`src/rtl/serial_frame_ctrl.sv`:
```
// serial_frame_ctrl: upstream controller for the loadable down counter in
// the serial transmitter path. It parses a frame on ser_in (start bit, port
// number, payload length, guard bit), then loads the counter with the length.
// It enables the counter once per payload bit and steers each payload bit to
// the addressed output port. The counter's co flag marks the last payload bit.
//
// Frame, MSB first: 0 | port[PORT_W] | len[LEN_W] | guard | len data bits
//
// Optional feature macro: PARITY_EN
//   defined   -> one even-parity bit follows the payload; parity_err is
//                presented alongside done.
//   undefined -> no parity state or accumulator; parity_err is tied low.
module serial_frame_ctrl #(
  parameter int PORT_W = 2,
  parameter int LEN_W  = 8
) (
  input  logic                   clk,
  input  logic                   rst,
  input  logic                   ser_in,
  input  logic                   cnt_co,
  output logic                   cnt_ld,
  output logic                   cnt_cen,
  output logic [LEN_W-1:0]       cnt_par_ld,
  output logic [2**PORT_W-1:0]   port_en,
  output logic                   ser_out,
  output logic                   busy,
  output logic                   done,
  output logic                   parity_err
);

  localparam int NPORT = 2**PORT_W;
  localparam int MAXF  = (PORT_W > LEN_W) ? PORT_W : LEN_W;
  localparam int CNT_W = $clog2(MAXF + 1);

`ifdef PARITY_EN
  typedef enum logic [2:0] {
    IDLE, HDR, LEN, LOAD, DATA, PAR, DONE
  } state_t;
  // State that follows the payload (or an empty payload).
  localparam state_t TAIL = PAR;
`else
  typedef enum logic [2:0] {
    IDLE, HDR, LEN, LOAD, DATA, DONE
  } state_t;
  localparam state_t TAIL = DONE;
`endif

  state_t               state;
  state_t               state_n;
  logic [PORT_W-1:0]    port_reg;
  logic [LEN_W-1:0]     len_reg;
  logic [CNT_W-1:0]     bit_cnt;
  logic                 data_q;
  logic [NPORT-1:0]     port_dec;

  assign cnt_par_ld = len_reg;
  // Payload passes straight through only while in DATA.
  assign ser_out    = data_q & ser_in;

  // Decode the captured port number to a one-hot strobe pattern.
  always_comb begin
    port_dec = '0;
    for (int unsigned i = 0; i < NPORT; i++) begin
      port_dec[i] = (port_reg == PORT_W'(i));
    end
  end

  // Next-state selection.
  always_comb begin
    state_n = state;
    case (state)
      IDLE: if (!ser_in) state_n = HDR;
      HDR:  if (bit_cnt == CNT_W'(PORT_W - 1)) state_n = LEN;
      LEN:  if (bit_cnt == CNT_W'(LEN_W - 1)) state_n = LOAD;
      LOAD: state_n = (len_reg == '0) ? TAIL : DATA;
      DATA: if (cnt_co) state_n = TAIL;
`ifdef PARITY_EN
      PAR:  state_n = DONE;
`endif
      DONE: state_n = IDLE;
      default: state_n = IDLE;
    endcase
  end

  // FSM register, header shift registers and registered Moore outputs.
  // Outputs are decoded from state_n so that they are valid in the same
  // cycle the FSM occupies the corresponding state.
  always_ff @(posedge clk) begin
    if (rst) begin
      state    <= IDLE;
      port_reg <= '0;
      len_reg  <= '0;
      bit_cnt  <= '0;
      cnt_ld   <= 1'b0;
      cnt_cen  <= 1'b0;
      port_en  <= '0;
      data_q   <= 1'b0;
      busy     <= 1'b0;
      done     <= 1'b0;
    end else begin
      state <= state_n;
      case (state)
        IDLE: bit_cnt <= '0;
        HDR: begin
          port_reg <= PORT_W'({port_reg, ser_in});
          bit_cnt  <= (state_n == LEN) ? '0 : bit_cnt + CNT_W'(1);
        end
        LEN: begin
          len_reg <= LEN_W'({len_reg, ser_in});
          bit_cnt <= bit_cnt + CNT_W'(1);
        end
        default: ;
      endcase
      busy    <= (state_n != IDLE);
      cnt_ld  <= (state_n == LOAD);
      cnt_cen <= (state_n == DATA);
      data_q  <= (state_n == DATA);
      done    <= (state_n == DONE);
      port_en <= (state_n == DATA) ? port_dec : '0;
    end
  end

`ifdef PARITY_EN
  logic par_acc;
  logic perr_q;

  assign parity_err = perr_q;

  // Accumulate payload parity and register the comparison for the DONE cycle.
  always_ff @(posedge clk) begin
    if (rst) begin
      par_acc <= 1'b0;
      perr_q  <= 1'b0;
    end else begin
      if (state == IDLE) begin
        par_acc <= 1'b0;
      end else if (state == DATA) begin
        par_acc <= par_acc ^ ser_in;
      end
      perr_q <= (state == PAR) ? (ser_in ^ par_acc) : 1'b0;
    end
  end
`else
  assign parity_err = 1'b0;
`endif

endmodule

```
`config.mk`:
```
export PLATFORM = ihp-sg13g2
export DESIGN_NAME = serial_frame_ctrl
export DESIGN_NICKNAME = d
export VERILOG_FILES = /design/src/rtl/serial_frame_ctrl.sv
export SDC_FILE = /design/constraint.sdc
export NUM_CORES = 1
export LEC_CHECK = 0
export BUFFER_PORTS_ARGS = -buffer_cell sg13g2_buf_4
export CAP_MARGIN = 10
export CORE_UTILIZATION = 35
export CTS_CLUSTER_SIZE = 8
export DETAILED_ROUTE_END_ITERATION = 16
export PLACE_DENSITY = 0.58
export SETUP_SLACK_MARGIN = 0.02
export SLEW_MARGIN = 20
export SYNTH_ARGS = -nofsm -noshare
export SYNTH_HDL_FRONTEND = slang
export SYNTH_SLANG_ARGS = --single-unit
```
`constraint.sdc`:
```
create_clock -name clk -period 1 [get_ports clk]
set_input_delay 0.2 -clock clk [delete_from_list [all_inputs] [get_ports clk]]
set_output_delay 0.2 -clock clk [all_outputs]
set_load 0.005 [all_outputs]
```
==> impl_metrics.toml, run 1 <==
[yosys]
syn_inst = 126
netlist_area_um2 = 2190
synth.top_cell.area_share_pct = 56.0
synth.distinct_cells = 29
synth_top_area_cell = "dfrbpq_1"
synth_common_cells = "25 x dfrbpq_1, 20 x nand2_1, 15 x a21oi_1"
synth_ff_type = "dfrbpq_1"
yosysMostFrequentCell = "dfrbpq_1"
synth_seq_cells = 25
yosysSeqAreaShare_pct = 56.0
yosys_warnings = 1
postSynthAreaPerCell_um2 = 17.4
synthTopCellsByArea = "dfrbpq_1 56%, nand2_1 6.6%, a21oi_1 6.2%, nor2_1 3.3%, a21o_1 2.9%"

[timing]
hold_viol_final = 0
finalCritPeriodShare_pct = 92.0
setup_viol = 0
min_period_ps = 920
drv_fanout = 0
maxSlewViolCount = 0
fin_skew_ps = 3.55
setup_ws_ps = 79.7
fin_tns_setup_ps = 0
slew_headroom_pct = 93.1
worstMarginPinSlew_ps = 173
rsz0062_at_grt = "true"
fmax_mhz = 1090

[layout]
nets = 198
finalInstanceArea_um2 = 2930
area.sequential_um2 = 1230
finalCoreUtilization_pct = 49.2
drive_gt1_share_pct = 23.6
area_delta_synth_final_pct = 33.7
multi_input_area_um2 = 911
diodes = 0
largest_reg_flops = 8
final_cells = 195
fillers = 357

[global_route]
track_usage_pct = 4.21
grt_pass1_wl_um = 5980
gr-total-overflow = 0
grt_max_degree = 9
grt_pass1_vias = 999
antenna_found_initial = 0

[detailed_routing]
routed_wirelength_um = 3700
drc = 0
routed-wl-metal3_um = 1590
drtAntennaViolNets = 0
num_vias = 1024
drt-metal2-wl_um = 2020
drtIter0Drc = 49
via_per_inst = 5.25
dr.pass1.iters = 4
wl_per_cell_um = 19.0
routed-wl-metal4_um = 102

[power_and_ir_drop]
pwr_density_cell_nw_per_um2 = 653
p_leak_nw = 202
power_frac_comb_pct = 6.5
vdd_drop_max_mv = 4.88
p_seq_share_pct = 72.4
sw_frac_of_total_pct = 15.1
pwr-share-clk_pct = 21.1
cell_internal_pwr_mw = 1.62
p_switching_mw = 0.288

[worst_setup_path]
cp-end-kind = "flop"
worstSetupPathType = "reg -> reg"
rrSetupSlack_ps = 80
cp-start-kind = "flop"
crit_fanout = 4
crit_required_ps = 1080
cp_data_arrival_time_ps = 1000

[floorplan]
coreArea_um2 = 5950
fp-row-count = 20
die_w_um = 114
taps = 0
initial_core_util_pct = 36.8
io_pins = 22
die_area_um2 = 13000
fp.dieH_um = 114

[clocking]
cts_htree_levels = 2
cts_buffer_depth = 2
clock-sinks = 25
clk_pin_slew_ps = 50
insertion_delay_ps = 190
cts_buffers = 5
cts_tree = "built"
cts_root_buf = "buf_4"

[placement]
portBuffers = 20
dp_hpwl_um = 2920
dp.cells = 183
place_ws_ps = 7.17
gp_congestion = 0.495
post_dp_cell_area_um2 = 2760

[min_path]
hold_path.class = "in -> reg"

[run_status]
status = "complete, no violations"

[job]
max-cap-violations = 0
## path summary, 6_finish.rpt
kind | from | cells after the start | to
worst min register to register | cnt_par_ld[7] | 2 | cnt_par_ld[7]
worst min-delay path | rst | 2 | state[2]
worst max register to register | state[0] | 5 | bit_cnt[2]
worst max-delay path | state[0] | 5 | bit_cnt[2]
## critical path, cell delays in order, from the launching register on
cell and delay (ps):
dfrbpq_2 210, buf_2 100, nand2b_1 90, a21o_1 150
a221oi_1 160, a21o_1 100
## power groups by stage
stage                     combinational [mW]  clock (mW)  sequential, mW
after global routing                   0.139       0.461            1.38
after detailed placement               0.112           0            1.40
final                                  0.124       0.402            1.38
after CTS                              0.114       0.419            1.38
after global placement                 0.111           0            1.40
after floorplan                       0.0757           0            1.40
## routing by layer
metal | part of all wire [%] | up-vias | GRT usage [%]
Metal1 | - | 570 | -
Metal2 | 54 | 434 | 11.1
Metal3 | 43 | 20 | 6.32
Metal4 | 2.8 | 0 | 0
Metal5 | 0 | - | 0
## cell families (layout without fill, tap and decap cells)
kind of cell	after synthesis	count (layout)	synth area share, %
AO/OA/AOI/OAI	28	28	13.3
other	2	26	0.663
buffers and inverters	8	53	3.23
multiplexers	2	2	1.66
AND/OR/NAND/NOR	61	61	25.2
flip-flops	25	25	56.0
## stage by stage
| step | hold WS [ps] | power (mW) |
|---|---|---|
| after floorplan | 293 | 1.47 |
| after global placement | 308 | 1.51 |
| after detailed placement | 316 | 1.51 |
| after CTS | 173 | 1.91 |
| after global routing | 173 | 1.98 |
| final | 177 | 1.91 |
## cells in the final DEF (no fill, tap or decap), types with 2 or more instances in the layout
| cell type | n |
|---|---|
| a21o_1 | 5 |
| a21oi_1 | 14 |
| a221oi_1 | 3 |
| and2_1 | 4 |
| and4_1 | 4 |
| buf_1 | 17 |
| buf_2 | 3 |
| buf_4 | 27 |
| dfrbpq_1 | 20 |
| dfrbpq_2 | 5 |
| inv_1 | 5 |
| mux2_1 | 2 |
| nand2_1 | 20 |
| nand2b_1 | 5 |
| nand2b_2 | 2 |
| nor2_1 | 8 |
| nor2_2 | 3 |
| nor2b_1 | 3 |
| nor4_1 | 2 |
| o21ai_1 | 4 |
| tiehi | 25 |
## timing repair
item | 4_1_cts | 5_1_grt
pin swaps | 1 | 6
setup buffers | 1 | 3
setup endpoints to repair | 4 | 11
endpoints found under the hold margin | 0 | 0
resized for setup | 1 | 10
hold buffers | 0 | 0
cloned | 0 | 0
## final cells by class
type	instances	area share [%]
sequential	25	42.2
inverter	2	0.372
timing repair buffer	43	16.9
multi-input combinational	91	31.1
clock inverter	3	0.558
clock buffer	5	2.48
tie	26	6.45
No activity file was read; power rests on OpenSTA's default activity.
==> run 2: changes to the inputs <==
--- a/config.mk
+++ b/config.mk
@@ -11,7 +11,7 @@
 export CTS_CLUSTER_SIZE = 8
 export DETAILED_ROUTE_END_ITERATION = 16
 export PLACE_DENSITY = 0.58
-export SETUP_SLACK_MARGIN = 0.02
+export SETUP_SLACK_MARGIN = 0.2
 export SLEW_MARGIN = 20
 export SYNTH_ARGS = -nofsm -noshare
 export SYNTH_HDL_FRONTEND = slang
==> impl_metrics.toml, run 2 (synthesized netlist as in run 1, its figures left out) <==
[run_status]
status = "complete, no violations"

[placement]
dp_hpwl_um = 2960
gp_congestion = 0.484
post_dp_cell_area_um2 = 2750
portBuffers = 20

[global_route]
track_usage_pct = 4.73
top_usage_layer = "Metal2"
antenna_found_initial = 0
metal4_usage_pct = 0
gr-total-overflow = 0
metal3_usage_pct = 6.94
use_metal2_pct = 12.7
grt_pass1_vias = 1094
grt_pass1_wl_um = 6590
grt_max_degree = 9

[detailed_routing]
drtAntennaViolNets = 0
via_per_inst = 5.39
routed_wirelength_um = 4370
wl_per_cell_um = 20.6
dr.pass1.iters = 4
num_vias = 1142
drc = 0
drtIter0Drc = 52

[layout]
area.sequential_um2 = 1240
nets = 215
largest_reg_flops = 8
diodes = 0
area_delta_synth_final_pct = 47.5
multi_input_area_um2 = 1030
mostFrequentLayoutCells = "26 x buf_4, 25 x tiehi, 25 x buf_1"
layout_commonest_cell = "buf_4"
finalInstanceArea_um2 = 3230
fillers = 343
finalCoreUtilization_pct = 54.2
drive_gt1_share_pct = 39.6

[power_and_ir_drop]
p_leak_nw = 188
pwr_density_cell_nw_per_um2 = 610
power_frac_comb_pct = 8.7
vdd_drop_max_mv = 9.81
finalPower_mw = 1.97
sw_frac_of_total_pct = 16.2
p_switching_mw = 0.318
pwr-share-clk_pct = 20.9
cell_internal_pwr_mw = 1.65
p_seq_share_pct = 70.4

[floorplan]
fp.dieH_um = 114
taps = 0
coreArea_um2 = 5950
initial_core_util_pct = 36.8
die_w_um = 114
io_pins = 22
die_area_um2 = 13000
fp-row-count = 20

[timing]
drv_fanout = 0
fin_tns_setup_ps = 0
slew_headroom_pct = 90.5
min_period_ps = 973
worstMarginPinSlew_ps = 238
setup_viol = 0
finalCritPeriodShare_pct = 97.3
maxSlewViolCount = 0
hold_viol_final = 0
rsz0062_at_grt = "true"
fin_skew_ps = 4.83
fmax_mhz = 1030

[clocking]
clk_pin_slew_ps = 50
cts_root_buf = "buf_4"
cts_buffers = 5
cts_htree_levels = 2
hold_buffers = 0
cts_buffer_depth = 2
clock-sinks = 25
insertion_delay_ps = 200
cts_tree = "built"

[worst_setup_path]
crit_fanout = 7
max_stage_delay_ps = 200
worstSetupPathType = "reg -> reg"
slowest_stage = "dfrbpq_2"
cp_cell_sequence = "nand2b_2, buf_2, nor4_2, a22oi_1, buf_4, and4_1"
cp_data_arrival_time_ps = 1060
crit_required_ps = 1080
cp-start-kind = "flop"
cp-end-kind = "flop"

[job]
max-cap-violations = 0

[min_path]
hold_path.class = "in -> reg"
## run 2: through the flow
step                      std cells  setup slack [ps]  hold slack (ps)
after CTS                       204              86.3              162
after global routing            212             -26.3              167
after detailed placement        183              20.1              321
final                           212              27.2              170
after floorplan                 150              20.9              290
after global placement          183              19.2              307
## run 2: power groups by stage
stage | clock network (mW) | registers [mW] | logic, mW
2_1_floorplan | 0 | 1.40 | 0.0773
3_3_place_gp | 0 | 1.40 | 0.112
3_5_place_dp | 0 | 1.40 | 0.113
4_1_cts | 0.428 | 1.38 | 0.139
5_1_grt | 0.464 | 1.39 | 0.187
6_report | 0.411 | 1.39 | 0.171
## run 2: path summary, 6_finish.rpt
check	startpoint	to	slack, ps	depth (start not counted)
setup / recovery	state[2]	port_en[0]	30	6
hold / removal	rst	bit_cnt[1]	170	2
setup reg to reg	state[2]	port_en[0]	30	6
hold reg to reg	cnt_par_ld[7]	cnt_par_ld[7]	320	2
## run 2: what timing repair did
item | 4_1_cts | 5_1_grt
pin swaps | 11 | 15
setup buffers | 13 | 8
resized for setup | 16 | 38
endpoints found under the setup margin | 24 | 30
gates cloned | 0 | 0
## run 2: final cells by class
| cell class | count | share of cell area, % |
|---|---|---|
| Timing Repair Buffer | 60 | 20.8 |
| Multi-Input combinational cell | 91 | 31.9 |
| Sequential cell | 25 | 38.3 |
| Clock inverter | 3 | 0.506 |
| Tie cell | 26 | 5.85 |
| Inverter | 2 | 0.337 |
| Clock buffer | 5 | 2.25 |
## run 2: per-layer routing
metal | vias up | share of wire [%] | wire (µm)
Metal2 | 496 | 54 | 2380
Metal4 | 0 | 5.5 | 241
Metal3 | 43 | 40 | 1750
Metal1 | 603 | - | -
Metal5 | - | 0 | 0
## run 2: critical path, delay by kind of cell, from the launching register on
family	cells	cell delay (ps)
AO/OA/AOI/OAI	1	110
buffers and inverters	2	210
flip-flops	1	200
AND/OR/NAND/NOR	3	330
